`src/rtl/sim_harness_ctrl_if.sv`:
```
// Store-snoop bus between the core's data-memory port and sim_harness_ctrl.
//   st_en   : store strobe
//   st_addr : store address
//   st_data : store data
//   st_be   : store byte enables
// master = core side (drives), slave = harness side (observes).
interface sim_harness_ctrl_if #(
    parameter int unsigned DATA_WIDTH = 32,
    parameter int unsigned ADDR_WIDTH = 32
);
    localparam int unsigned BE_WIDTH = DATA_WIDTH / 8;

    logic                  st_en;
    logic [ADDR_WIDTH-1:0] st_addr;
    logic [DATA_WIDTH-1:0] st_data;
    logic [BE_WIDTH-1:0]   st_be;

    modport master (output st_en, st_addr, st_data, st_be);
    modport slave  (input  st_en, st_addr, st_data, st_be);
endinterface

```
`src/rtl/sim_harness_ctrl.sv`:
```
// Run-control block for core-level simulation and FPGA bring-up.
// Holds the core in reset for RST_HOLD_CYCLES after arst_n release, counts
// run cycles, enforces a programmable timeout and ends the test when an odd
// value is stored to TOHOST_ADDR (1 = pass, other odd = fail with exit code).
// Optional console byte port is built only when SIM_HARNESS_CONSOLE_EN is
// defined; otherwise con_valid/con_char are tied to 0.
// Ports:
//   clk, arst_n        clock, asynchronous active-low reset
//   timeout_cycles     run-cycle limit (0 = no timeout), sampled every cycle
//   st                 store-snoop bus (slave modport)
//   core_rst_n         reset to the core, released on entry to RUN
//   running            high while in RUN
//   done/pass/fail/timed_out  sticky end-of-test flags
//   exit_code          tohost value >> 1
//   cycle_count        cycles spent in RUN, saturating
//   con_valid/con_char console byte strobe and byte
module sim_harness_ctrl #(
    parameter int unsigned           DATA_WIDTH      = 32,
    parameter int unsigned           ADDR_WIDTH      = 32,
    parameter logic [ADDR_WIDTH-1:0] TOHOST_ADDR     = ADDR_WIDTH'(32'h0000_0FF0),
    parameter logic [ADDR_WIDTH-1:0] CONSOLE_ADDR    = ADDR_WIDTH'(32'h0000_0FF4),
    parameter int unsigned           CNT_WIDTH       = 32,
    parameter int unsigned           RST_HOLD_CYCLES = 4
) (
    input  logic                  clk,
    input  logic                  arst_n,
    input  logic [CNT_WIDTH-1:0]  timeout_cycles,
    sim_harness_ctrl_if.slave     st,
    output logic                  core_rst_n,
    output logic                  running,
    output logic                  done,
    output logic                  pass,
    output logic                  fail,
    output logic                  timed_out,
    output logic [DATA_WIDTH-2:0] exit_code,
    output logic [CNT_WIDTH-1:0]  cycle_count,
    output logic                  con_valid,
    output logic [7:0]            con_char
);

    localparam int unsigned HOLD_W = $clog2(RST_HOLD_CYCLES + 1);

    typedef enum logic [1:0] {
        S_HOLD = 2'd0,
        S_RUN  = 2'd1,
        S_END  = 2'd2
    } state_t;

    state_t            state;
    logic [HOLD_W-1:0] hold_cnt;
    logic              tohost_end;
    logic              timeout_hit;

    // Odd full-word store to tohost ends the test; even or partial stores do not.
    always_comb begin
        tohost_end  = 1'b0;
        timeout_hit = 1'b0;
        tohost_end  = st.st_en && (st.st_addr == TOHOST_ADDR) && (&st.st_be)
                      && st.st_data[0];
        // Equality (not >=) so lowering the limit below the count never fires.
        timeout_hit = (timeout_cycles != '0)
                      && (cycle_count == timeout_cycles - CNT_WIDTH'(1));
    end

    // HOLD -> RUN -> END sequencer with registered outputs.
    always_ff @(posedge clk or negedge arst_n) begin
        if (!arst_n) begin
            state       <= S_HOLD;
            hold_cnt    <= HOLD_W'(RST_HOLD_CYCLES);
            core_rst_n  <= 1'b0;
            running     <= 1'b0;
            done        <= 1'b0;
            pass        <= 1'b0;
            fail        <= 1'b0;
            timed_out   <= 1'b0;
            exit_code   <= '0;
            cycle_count <= '0;
        end else begin
            case (state)
                S_HOLD: begin
                    // Release on the RST_HOLD_CYCLES-th edge after arst_n rises.
                    if (hold_cnt <= HOLD_W'(1)) begin
                        state      <= S_RUN;
                        hold_cnt   <= '0;
                        core_rst_n <= 1'b1;
                        running    <= 1'b1;
                    end else begin
                        hold_cnt <= hold_cnt - HOLD_W'(1);
                    end
                end
                S_RUN: begin
                    if (cycle_count != '1) begin
                        cycle_count <= cycle_count + CNT_WIDTH'(1);
                    end
                    // tohost result has priority over a same-cycle timeout.
                    if (tohost_end) begin
                        state     <= S_END;
                        running   <= 1'b0;
                        done      <= 1'b1;
                        pass      <= (st.st_data == DATA_WIDTH'(1));
                        fail      <= (st.st_data != DATA_WIDTH'(1));
                        exit_code <= st.st_data[DATA_WIDTH-1:1];
                    end else if (timeout_hit) begin
                        state     <= S_END;
                        running   <= 1'b0;
                        done      <= 1'b1;
                        timed_out <= 1'b1;
                    end
                end
                S_END: begin
                    state <= S_END;
                end
                default: begin
                    state <= S_HOLD;
                end
            endcase
        end
    end

`ifdef SIM_HARNESS_CONSOLE_EN
    logic con_hit;

    always_comb begin
        con_hit = 1'b0;
        con_hit = (state == S_RUN) && st.st_en && (st.st_addr == CONSOLE_ADDR)
                  && st.st_be[0];
    end

    // One-cycle strobe per console store; byte held until the next one.
    always_ff @(posedge clk or negedge arst_n) begin
        if (!arst_n) begin
            con_valid <= 1'b0;
            con_char  <= '0;
        end else begin
            con_valid <= con_hit;
            if (con_hit) begin
                con_char <= st.st_data[7:0];
            end
        end
    end
`else
    assign con_valid = 1'b0;
    assign con_char  = '0;
`endif

endmodule

```
`src/flat_wrapper.sv`:
```
// flat-port wrapper written by rule: the top's interface ports become plain ports
module sim_harness_ctrl_flat 
#(
    parameter int unsigned           DATA_WIDTH      = 32,
    parameter int unsigned           ADDR_WIDTH      = 32,
    parameter logic [ADDR_WIDTH-1:0] TOHOST_ADDR     = ADDR_WIDTH'(32'h0000_0FF0),
    parameter logic [ADDR_WIDTH-1:0] CONSOLE_ADDR    = ADDR_WIDTH'(32'h0000_0FF4),
    parameter int unsigned           CNT_WIDTH       = 32,
    parameter int unsigned           RST_HOLD_CYCLES = 4
)
  (clk, arst_n, timeout_cycles, core_rst_n, running, done, pass, fail, timed_out, exit_code, cycle_count, con_valid, con_char, st_st_en, st_st_addr, st_st_data, st_st_be);
  sim_harness_ctrl_if #(.DATA_WIDTH(DATA_WIDTH), .ADDR_WIDTH(ADDR_WIDTH)) st_i ();
  input  logic clk;
  input  logic arst_n;
  input  logic [CNT_WIDTH-1:0] timeout_cycles;
  output logic core_rst_n;
  output logic running;
  output logic done;
  output logic pass;
  output logic fail;
  output logic timed_out;
  output logic [DATA_WIDTH-2:0] exit_code;
  output logic [CNT_WIDTH-1:0] cycle_count;
  output logic con_valid;
  output logic [7:0] con_char;
  input wire logic [$bits(st_i.st_en)-1:0] st_st_en;
  input wire logic [$bits(st_i.st_addr)-1:0] st_st_addr;
  input wire logic [$bits(st_i.st_data)-1:0] st_st_data;
  input wire logic [$bits(st_i.st_be)-1:0] st_st_be;
  assign st_i.st_en = st_st_en;
  assign st_i.st_addr = st_st_addr;
  assign st_i.st_data = st_st_data;
  assign st_i.st_be = st_st_be;
  sim_harness_ctrl #(.DATA_WIDTH(DATA_WIDTH), .ADDR_WIDTH(ADDR_WIDTH), .TOHOST_ADDR(TOHOST_ADDR), .CONSOLE_ADDR(CONSOLE_ADDR), .CNT_WIDTH(CNT_WIDTH), .RST_HOLD_CYCLES(RST_HOLD_CYCLES)) u_core (.clk(clk), .arst_n(arst_n), .timeout_cycles(timeout_cycles), .st(st_i), .core_rst_n(core_rst_n), .running(running), .done(done), .pass(pass), .fail(fail), .timed_out(timed_out), .exit_code(exit_code), .cycle_count(cycle_count), .con_valid(con_valid), .con_char(con_char));
endmodule
```
`config.mk`:
```
export PLATFORM = asap7
export DESIGN_NAME = sim_harness_ctrl_flat
export DESIGN_NICKNAME = d
export VERILOG_FILES = /design/src/rtl/sim_harness_ctrl_if.sv /design/src/rtl/sim_harness_ctrl.sv /design/src/flat_wrapper.sv
export SDC_FILE = /design/constraint.sdc
export NUM_CORES = 1
export LEC_CHECK = 0
export BUFFER_PORTS_ARGS = -buffer_cell BUFx2_ASAP7_75t_R
export CAP_MARGIN = 20
export CORE_ASPECT_RATIO = 2
export CORE_MARGIN = 1
export CORE_UTILIZATION = 40
export CORNER = TC
export CTS_BUF_LIST = BUFx8_ASAP7_75t_R
export DETAILED_ROUTE_END_ITERATION = 6
export GPL_TIMING_DRIVEN = 0
export PLACE_DENSITY = 0.66
export SYNTH_ARGS = -nofsm -noshare
export SYNTH_HDL_FRONTEND = slang
export SYNTH_SLANG_ARGS = --single-unit
```
`constraint.sdc`:
```
# times in ps, capacitances in fF
create_clock -name clk -period 540 [get_ports clk]
set_input_delay 54 -clock clk [delete_from_list [all_inputs] [get_ports clk]]
set_output_delay 54 -clock clk [all_outputs]
set_load 1 [all_outputs]
```
==> results of run 1 <==
[cells by family (layout without fill, tap and decap cells)]
group / Yosys count / after routing / synth area share (%)
and+or+nand+nor: 185 / 185 / 25.7
adders and majority gates: 1 / 1 / 0.189
DFF: 74 / 74 / 40.4
xor gates and xnor gates: 59 / 59 / 13.7
buffers and inverters: 102 / 291 / 7.39
AOI/OAI and AO/OA: 84 / 84 / 12.6
other: 2 / 83 / 0.126
[critical path, stage by stage]
cell and delay, ps:
BUFx2 25, OR5x1 66, OR3x1 45, BUFx3 35, OR3x1 32, AO32x1 32, OR5x1 49, OR4x2 59
OAI21x1 18
[sequential cells by signal, summed over array words and instances, names as in the netlist]
signal              count
u_core.cycle_count     32
u_core.exit_code       31
u_core.hold_cnt         3
u_core.state            2
u_core.core_rst_n       1
u_core.done             1
u_core.fail             1
u_core.pass             1
u_core.running          1
u_core.timed_out        1
[per-layer routing]
metal	vias to the layer above	global-route usage (%)
M7	-	0
M6	0	0
M5	0	3.65
M4	80	3.40
M3	320	21.5
M2	2948	16.0
M1	2147	-
[Yosys cell counts, types with 2 or more instances]
library cell / number
AND2x2: 15
AND3x1: 5
AND4x1: 9
AND5x1: 3
AO21x1: 40
AO221x1: 2
AO32x1: 2
AOI21x1: 7
BUFx2: 18
DFFASRHQNx1: 74
INVx1: 82
NAND2x1: 9
NOR2x1: 46
NOR3x1: 6
OA21x2: 8
OAI21x1: 18
OAI22x1: 3
OR2x2: 12
OR3x1: 32
OR4x1: 30
OR5x1: 17
XNOR2x2: 50
XOR2x2: 8
[power by group through the flow]
stage	clock network (mW)	logic (mW)	registers [mW]
3_5_place_dp	0	0.0445	0.118
5_1_grt	0.145	0.0471	0.115
4_1_cts	0.140	0.0447	0.115
6_report	0.137	0.0451	0.115
2_1_floorplan	0	0.0209	0.118
3_3_place_gp	0	0.0425	0.118
[metrics by stage]
step	area, um2	utilization (%)	hold slack, ps	setup slack, ps	std cells
after floorplan	72.9	-	27.3	152	588
after global placement	89.4	52.4	56.0	98.0	895
after detailed placement	90.0	52.8	56.7	93.5	897
final	92.4	54.2	11.2	154	913
after CTS	92.4	54.2	9.53	157	913
after global routing	92.4	54.2	9.21	147	913
[layout make-up]
cell class | instances | share of cell area [%]
buffer | 20 | 1.67
clock buffer | 11 | 2.08
clock inverter | 5 | 0.489
inverter | 82 | 3.88
multi-input combinational | 329 | 39.1
sequential | 74 | 30.4
tap | 136 | 4.29
tie | 83 | 3.93
timing repair buffer | 173 | 14.2
[path summary, 6_finish.rpt]
check	depth (start not counted)	to	slack, ps
setup / recovery	9	u_core.timed_out	154
hold / removal	1	u_core.cycle_count[21]	11
max in group asynchronous	3	u_core.hold_cnt[2]	405
hold reg to reg	1	u_core.timed_out	56
setup reg to reg	6	u_core.cycle_count[9]	158
min in group clk	2	u_core.exit_code[12]	21
==> reports/qor.csv, run 1 <==
stage,metric,value,unit
synthesis,ys async rst share,100,%
clock_tree,post_cts resized,0,
drt,Iter 0 DRT Violations,95,
synthesis,syn_area_per_cell,0.137,um2
global_route,number of global-route vias before repair,5574,
timing,final setup fails,0,
global_route,first-pass GRT wire length,2.74,mm
drt,number of remaining DRC errors,0,
power_and_ir_drop,combinational share of power,15.2,%
finish,share of layout cells above drive strength 1,39.4,%
finish,"commonest non-fill, non-tap cells in the layout","BUFx2, INVx1, DFFASRHQNx1, TIEHIx1, XNOR2x2",
timing,final setup skew,3.99,ps
global_route,largest net degree at the start of global routing,30,
power_and_ir_drop,Leak,75.6,nW
synthesis,synth warn,1,
drt,routed vias,5495,
die,core area,171,um2
clock_tree,H-tree level count,3,
die,die width,11.3,um
power_and_ir_drop,internal power,0.211,mW
synthesis,register area share after synthesis,40.4,%
die,Die Ht,20.6,um
drt,TritonRoute pass-1 iters,4,
finish,nets,875,
power_and_ir_drop,Flop pwr share,38.7,%
setup_path,Critical Path Source Type,input port,
power_and_ir_drop,clock share of power,46.1,%
timing,Hold Fails Final Rpt,0,
synthesis,cells after synthesis,507,
synthesis,Synth Cell Area,69.4,um2
power_and_ir_drop,P_sw,0.0867,mW
finish,Register Area,28.1,um2
synthesis,synth top area cells,"DFFASRHQNx1, XNOR2x2, NOR2x1",
job,Max-Cap Viols,0,
drt,Post-Route WL,1.78,mm
die,Initial Util,40.7,%
clock_tree,Post-CTS Setup Inserts,0,
placed_design,dpl hpwl,1.52,mm
power_and_ir_drop,"IR drop worst, VDD",0.00144,V
clock_tree,CTS tree,built,
setup_path,WP data arrival,419,ps
finish,multi-input logic area,36.1,um2
min_path,HP Class,in2async,
timing,Fmax,2590,MHz
die,IO Pins,181,
setup_path,Setup CP Type,in2reg,
synthesis,Cell variety after synth,34,
drt,drt via density,6.02,
clock_tree,later-pin clock latency in the skew report,55,ps
drt,wl on M2,507,um
clock_tree,total CTS buffers,9,
timing,Max transition margin,67.7,%
clock_tree,Post-CTS Hold Fix Bufs,0,
setup_path,Critical Path Sink Type,register,
synthesis,"FF+latch count, synth",74,
finish,area grow syn2layout,33.1,%
power_and_ir_drop,PD cells,3220,nW/um2
setup_path,worst endpoint required time,573,ps
global_route,global router's overall resource usage,9.26,%
synthesis,area share of the largest cell type after synthesis,40.4,%
clock_tree,clock sinks,74,
placed_design,Final GP Congestion,0.545,
finish,Fill cells,971,
outcome,status,finished clean,
synthesis,Synth area leader,DFFASRHQNx1,
timing,RSZ-0062 raised after global routing,false,
setup_path,crit-path max FO,10,
timing,Pins Over Slew Limit,0,
placed_design,IO Port Bufs,171,
setup_path,reg2reg start,u_core.cycle_count[13],
die,row cnt,68,
die,full die area,233,um2
clock_tree,Max Root-Sink Buffers,2,
synthesis,Main synth FF type,DFFASRHQNx1,
drt,wire length on M3,990,um
global_route,total grt overflow,0,
timing,fin crit period,386,ps
drt,M4 WL post-DR,196,um
setup_path,Setup crit start,timeout_cycles[2],
power_and_ir_drop,PnR Total Power,0.297,mW
timing,worst-margin pin slew,104,ps
finish,"commonest non-fill, non-tap cell in the layout",BUFx2,
drt,WL/cell,1.95,um
clock_tree,clock slew at reported path FFs,17,ps
drt,Routed Antenna Nets,0,
timing,crit share post-route,71.5,%
power_and_ir_drop,Switching Share,29.1,%
timing,setup tns final,0,ps
drt,top layer in use,M5,
finish,# diodes,0,
clock_tree,CTS root buf,BUFx8,
No activity file was read; power rests on OpenSTA's default activity.
==> inputs of run 2 (changes only) <==
Settings changed: PLACE_DENSITY 0.66 to 0.69.
Clock period 540 ps to 340 ps, I/O delays scaled along.
==> run 2 against run 1 <==
The flow now finishes with violations (setup timing). Sequential power increased by 59%. Via count increased by 5.9%. Wire length increased by 2.8%. Register-to-register slack got worse by 160 ps. Global-route usage increased by 0.34 points. Sequential cell count unchanged. Critical path depth decreased by 2. Cell count increased by 5.7%. Hold slack got worse by 9.4 ps. Setup slack got worse by 160 ps. Total power increased by 57%.
==> reports/qor.csv, run 2 (synthesis gave the netlist of run 1 again) <==
stage,metric,value,unit,change
outcome,status,finished with violations,,
outcome,failing checks,setup timing,,
clock_tree,later-pin clock latency in the skew report,57,ps,about the same
finish,Biggest register,u_core.cycle_count,,
setup_path,crit path capture,u_core.cycle_count[23],,
drt,routed vias,5819,,+5.9%
timing,worst setup margin,-1.89,ps,-156 ps
timing,worst-margin pin slew,132,ps,+28.2 ps
setup_path,Setup CP Type,reg2reg,,
clock_tree,clock slew at reported path FFs,18,ps,about the same
setup_path,crit-path cells,OR3x1 > OR4x1 > OR2x2 > OR2x2 > OR3x1 > OR3x1 > XNOR2x2,,
setup_path,critical path's slowest cell,DFFASRHQNx1,,
finish,# diodes,0,,unchanged
setup_path,worst endpoint required time,377,ps,-196 ps
drt,Iter 0 DRT Violations,126,,+33%
die,Initial Util,40.7,%,unchanged
timing,final setup skew,4.28,ps,+0.292 ps
clock_tree,CTS tree,built,,
finish,"commonest non-fill, non-tap cell in the layout",BUFx2,,
setup_path,Setup crit start,u_core.cycle_count[3],,
power_and_ir_drop,PD cells,4800,nW/um2,+49%
setup_path,Critical Path Source Type,register,,
placed_design,dpl hpwl,1.51,mm,about the same
drt,drt via density,6.03,,+0.19%
finish,share of layout cells above drive strength 1,43.3,%,+3.9 points
clock_tree,total CTS buffers,9,,unchanged
placed_design,Final GP Congestion,0.559,,+2.5%
setup_path,crit-path max FO,5,,-5
global_route,global router's overall resource usage,9.60,%,+0.34 points
global_route,first-pass GRT wire length,2.83,mm,+3.5%
setup_path,Critical Path Sink Type,register,,
finish,largest registers,"u_core.cycle_count x32, u_core.exit_code x31, u_core.hold_cnt x3",,
die,core area,171,um2,unchanged
drt,TritonRoute pass-1 iters,4,,unchanged
finish,nets,927,,+5.9%
job,Max-Cap Viols,0,,unchanged
timing,RSZ-0062 raised after global routing,true,,
clock_tree,clock sinks,74,,unchanged
timing,Pins Over Slew Limit,0,,unchanged
timing,crit share post-route,101,%,
setup_path,R2R Path End,u_core.cycle_count[23],,
global_route,largest net degree at the start of global routing,28,,-6.7%
clock_tree,Max Root-Sink Buffers,2,,unchanged
global_route,total grt overflow,0,,unchanged
setup_path,reg2reg start,u_core.cycle_count[3],,
finish,utilization after layout,57.0,%,+2.8 points
global_route,number of global-route vias before repair,5969,,+7.1%
drt,number of remaining DRC errors,0,,unchanged
drt,Routed Antenna Nets,0,,unchanged
drt,WL/cell,1.89,um,-2.8%
timing,final setup fails,1,,+1
finish,area grow syn2layout,40.1,%,
finish,Largest register FFs,32,,unchanged
setup_path,WP data arrival,379,ps,-40 ps
setup_path,Max stage delay on crit path,79,ps,+13 ps
die,die width,11.3,um,unchanged
power_and_ir_drop,Leak,84.6,nW,+12%
timing,Hold Fails Final Rpt,0,,unchanged
clock_tree,H-tree level count,3,,unchanged
die,full die area,233,um2,unchanged
min_path,HP Class,in2reg,,
die,IO Pins,181,,unchanged
setup_path,worst reg2reg path depth,7,,+1
timing,fin crit period,342,ps,
power_and_ir_drop,PnR Total Power,0.467,mW,+57%
setup_path,reg2reg setup slack,-2,ps,-160 ps
timing,Max transition margin,58.8,%,-8.8 points
setup_path,Most Frequent Cell on Critical Path,OR3x1,,
die,Die Ht,20.6,um,unchanged
finish,Fill cells,898,,-7.5%
die,row cnt,68,,unchanged
clock_tree,CTS root buf,BUFx8,,
placed_design,IO Port Bufs,171,,unchanged
timing,Fmax,2920,MHz,
finish,"commonest non-fill, non-tap cells in the layout","BUFx2, INVx1, DFFASRHQNx1, TIEHIx1, XNOR2x2",,
drt,Post-Route WL,1.83,mm,+2.8%
power_and_ir_drop,"IR drop worst, VDD",0.00237,V,+64%
[run 2: area by class of cell]
| class | instances | area (um2) | share of cell area [%] |
|---|---|---|---|
| tie cells | 83 | 3.63 | 3.73 |
| multi-input cells | 329 | 36.1 | 37.2 |
| inverters | 82 | 3.59 | 3.69 |
| clock inverters | 7 | 0.846 | 0.870 |
| flip-flops and latches | 74 | 28.1 | 28.8 |
| plain buffers | 20 | 1.63 | 1.68 |
| well taps | 136 | 3.97 | 4.08 |
| repair buffers | 225 | 17.8 | 18.3 |
| clock buffers | 9 | 1.57 | 1.62 |
[run 2: worst min path at each step]
stage	cells after the start	to	startpoint	slack, ps
5_1_grt	2	u_core.exit_code[22]	st_st_data[23]	0.1
4_1_cts	2	u_core.exit_code[18]	st_st_data[19]	0.04
2_1_floorplan	0	u_core.hold_cnt[2]	arst_n	7
3_3_place_gp	1	u_core.timed_out	u_core.timed_out	56
3_5_place_dp	1	u_core.cycle_count[2]	arst_n	56
6_report	2	u_core.exit_code[22]	st_st_data[23]	2
[run 2: metal layers]
layer | vias up | routed length (um) | GRT usage [%]
M1 | 2251 | - | -
M2 | 3106 | 501 | 15.3
M3 | 359 | 1040 | 23.1
M4 | 103 | 173 | 3.42
M5 | 0 | 109 | 4.22
M6 | 0 | 0 | 0
M7 | - | 0 | 0
[run 2: per-stage QoR]
stage / TNS, ps / instances / cell area [um2] / worst slack [ps] / hold slack (ps)
after floorplan: -122 / 588 / 73.0 / -27.7 / 7.33
after detailed placement: -729 / 897 / 90.1 / -76.4 / 55.7
after global placement: -723 / 895 / 89.4 / -73.0 / 55.8
after global routing: -30.1 / 965 / 97.2 / -8.07 / 0.135
final: -1.89 / 965 / 97.2 / -1.89 / 1.80
after CTS: -0.298 / 949 / 95.7 / -0.298 / 0.0431
[run 2: critical path, delay by kind of cell, from the launching register on]
kind	cells	cell delay, ps
AND/OR/NAND/NOR	6	211
XOR/XNOR	1	30
flip-flops	1	79
[run 2: timing repair]
action | 4_1_cts | 5_1_grt
setup buffers | 24 | 5
endpoints found under the hold margin | 17 | 11
hold buffers | 11 | 11
gates resized for setup | 5 | 9
pin swaps | 14 | 22
setup endpoints to repair | 24 | 13
cloned | 1 | 0
[run 2: report_power, final]
group | switching (mW) | internal [mW]
clock network | 0.107 | 0.101
registers | 0.00110 | 0.182
logic | 0.0368 | 0.0400
total | 0.145 | 0.322
==> inputs of run 3 (changes only) <==
Settings changed: CTS_BUF_LIST BUFx8_ASAP7_75t_R to default, MAX_ROUTING_LAYER from default to M5.
==> run 3 against run 2 <==
The run still ends with setup timing unresolved. Die area unchanged. Final area up 0.46%. Non-clock buffer count up 19. Critical path depth unchanged. Hold slack better by 3.2 ps. Total power down 7.0%. Via count up 2.9%. Clock power down 16%. Count of clock-buffer cells in the layout up 1. Setup slack worse by 0.89 ps.
==> reports/qor.csv, run 3 (synthesis gave the netlist of run 1 again) <==
stage,metric,value,unit,change
outcome,status,finished with violations,,
outcome,failing checks,setup timing,,
drt,number of remaining DRC errors,0,,unchanged
timing,crit share post-route,101,%,+0.26 points
setup_path,Setup CP Type,reg2reg,,
clock_tree,CTS root buf,BUFx4,,
drt,routed vias,5987,,+2.9%
timing,Fmax,2920,MHz,-0.26%
timing,Max transition margin,63.9,%,+5.0 points
die,IO Pins,181,,unchanged
drt,WL/cell,1.89,um,-0.43%
timing,Hold Fails Final Rpt,0,,unchanged
clock_tree,clock slew at reported path FFs,26,ps,+9 ps
drt,Routed Antenna Nets,0,,unchanged
power_and_ir_drop,Flop pwr share,41.8,%,+2.6 points
drt,drt via density,6.08,,+0.90%
power_and_ir_drop,clock share of power,39.8,%,-4.6 points
timing,final setup fails,3,,+2
clock_tree,Max Root-Sink Buffers,2,,unchanged
finish,Biggest register,u_core.cycle_count,,
power_and_ir_drop,P_sw,0.142,mW,-1.9%
timing,RSZ-0062 raised after global routing,true,,
timing,worst-margin pin slew,116,ps,-16.1 ps
power_and_ir_drop,"IR drop worst, VDD",0.00195,V,-18%
die,die width,11.3,um,unchanged
die,row cnt,68,,unchanged
die,full die area,233,um2,unchanged
timing,fin crit period,343,ps,+0.885 ps
finish,"commonest non-fill, non-tap cells in the layout","BUFx2, INVx1, DFFASRHQNx1, TIEHIx1, XNOR2x2",,
clock_tree,later-pin clock latency in the skew report,67,ps,+10 ps
global_route,total grt overflow,0,,unchanged
min_path,hold depth,3,,+1
finish,Fill cells,882,,-1.8%
clock_tree,clock sinks,74,,unchanged
die,Initial Util,40.7,%,unchanged
setup_path,worst reg2reg path depth,7,,unchanged
global_route,first-pass GRT wire length,2.85,mm,+0.71%
die,core area,171,um2,unchanged
finish,nets,946,,+2.0%
setup_path,crit-path max FO,3,,-2
clock_tree,CTS tree,built,,
global_route,largest net degree at the start of global routing,28,,unchanged
power_and_ir_drop,internal power,0.292,mW,-9.3%
power_and_ir_drop,Leak,84.1,nW,-0.65%
global_route,number of global-route vias before repair,6054,,+1.4%
global_route,global router's overall resource usage,12.6,%,+3.0 points
power_and_ir_drop,combinational share of power,18.4,%,+1.9 points
finish,area grow syn2layout,40.8,%,
placed_design,IO Port Bufs,171,,unchanged
finish,Register Area,28.1,um2,unchanged
placed_design,DP Area,90.1,um2,unchanged
timing,Pins Over Slew Limit,0,,unchanged
finish,largest registers,"u_core.cycle_count x32, u_core.exit_code x31, u_core.hold_cnt x3",,
setup_path,Critical Path Source Type,register,,
timing,worst setup margin,-2.77,ps,-0.885 ps
setup_path,worst endpoint required time,388,ps,+10 ps
finish,multi-input logic area,36.1,um2,about the same
setup_path,WP data arrival,391,ps,+11 ps
timing,hold slack,5.03,ps,+3.23 ps
job,Max-Cap Viols,0,,unchanged
drt,TritonRoute pass-1 iters,3,,-1
finish,# diodes,0,,unchanged
timing,setup tns final,-5.23,ps,-3.34 ps
setup_path,Critical Path Sink Type,register,,
finish,share of layout cells above drive strength 1,44.6,%,+1.3 points
placed_design,Final GP Congestion,0.597,,+6.8%
placed_design,dpl hpwl,1.51,mm,unchanged
finish,Largest register FFs,32,,unchanged
timing,final setup skew,5.49,ps,+1.21 ps
power_and_ir_drop,PD cells,4440,nW/um2,-7.5%
power_and_ir_drop,Switching Share,32.7,%,+1.7 points
clock_tree,H-tree level count,3,,unchanged
clock_tree,total CTS buffers,9,,unchanged
finish,design area,97.7,um2,+0.46%
drt,Post-Route WL,1.86,mm,+1.5%
min_path,HP Class,in2reg,,
die,Die Ht,20.6,um,unchanged
drt,Iter 0 DRT Violations,108,,-14%
finish,"commonest non-fill, non-tap cell in the layout",BUFx2,,
## run 3: worst max-delay path, stage by stage (launching register included)
cell and delay (ps):
DFFASRHQNx1 65, OR5x1 58, OR4x1 44, OR2x2 31, OR2x2 27, OR3x1 33
OR3x1 34, XNOR2x2 30
## run 3: power groups by stage
| stage | registers (mW) | logic [mW] | clock network, mW |
|---|---|---|---|
| 6_report | 0.182 | 0.0799 | 0.173 |
| 5_1_grt | 0.182 | 0.0834 | 0.185 |
| 4_1_cts | 0.182 | 0.0776 | 0.176 |
| 3_5_place_dp | 0.188 | 0.0705 | 0 |
| 3_3_place_gp | 0.188 | 0.0673 | 0 |
| 2_1_floorplan | 0.188 | 0.0332 | 0 |
## run 3: worst paths after layout
kind,start,to,slack (ps)
max reg2reg,u_core.cycle_count[9],u_core.cycle_count[23],-3
max in group asynchronous,arst_n,u_core.exit_code[16],225
max,u_core.cycle_count[9],u_core.cycle_count[23],-3
min in group asynchronous,arst_n,u_core.cycle_count[6],12
min,st_st_data[1],u_core.exit_code[0],5
min reg2reg,u_core.timed_out,u_core.timed_out,54
## run 3: routing by layer
layer | vias up | wire [um] | global-route usage (%)
M1 | 2289 | - | -
M2 | 3205 | 525 | 15.9
M3 | 383 | 1050 | 23.2
M4 | 110 | 157 | 2.84
M5 | 0 | 121 | 4.44
M6 | 0 | 0 | -
M7 | - | 0 | -
## run 3: area by class of cell
type | count | area share [%]
Inverter | 82 | 3.69
Buffer | 20 | 1.66
Tie cell | 83 | 3.72
Tap cell | 136 | 4.06
Clock buffer | 10 | 1.15
Multi-Input combinational cell | 329 | 37.0
Clock inverter | 6 | 0.806
Sequential cell | 74 | 28.7
Timing Repair Buffer | 244 | 19.2
## run 3: what timing repair did
item / in CTS / in global routing
hold buffers: 34 / 7
hold endpoints to repair: 55 / 7
endpoints found under the setup margin: 25 / 14
setup buffers: 23 / 7
resized for setup: 1 / 1
pin swaps: 12 / 13
## run 3: through the flow
step                power (mW)  cells  util (%)  setup slack (ps)
floorplan                0.221    588         -             -27.7
global placement         0.255    895      52.4             -73.1
detailed placement       0.258    897      52.8             -76.5
CTS                      0.436    970      56.6             -2.02
global route             0.450    984      57.3             -7.54
finish                   0.434    984      57.3             -2.77
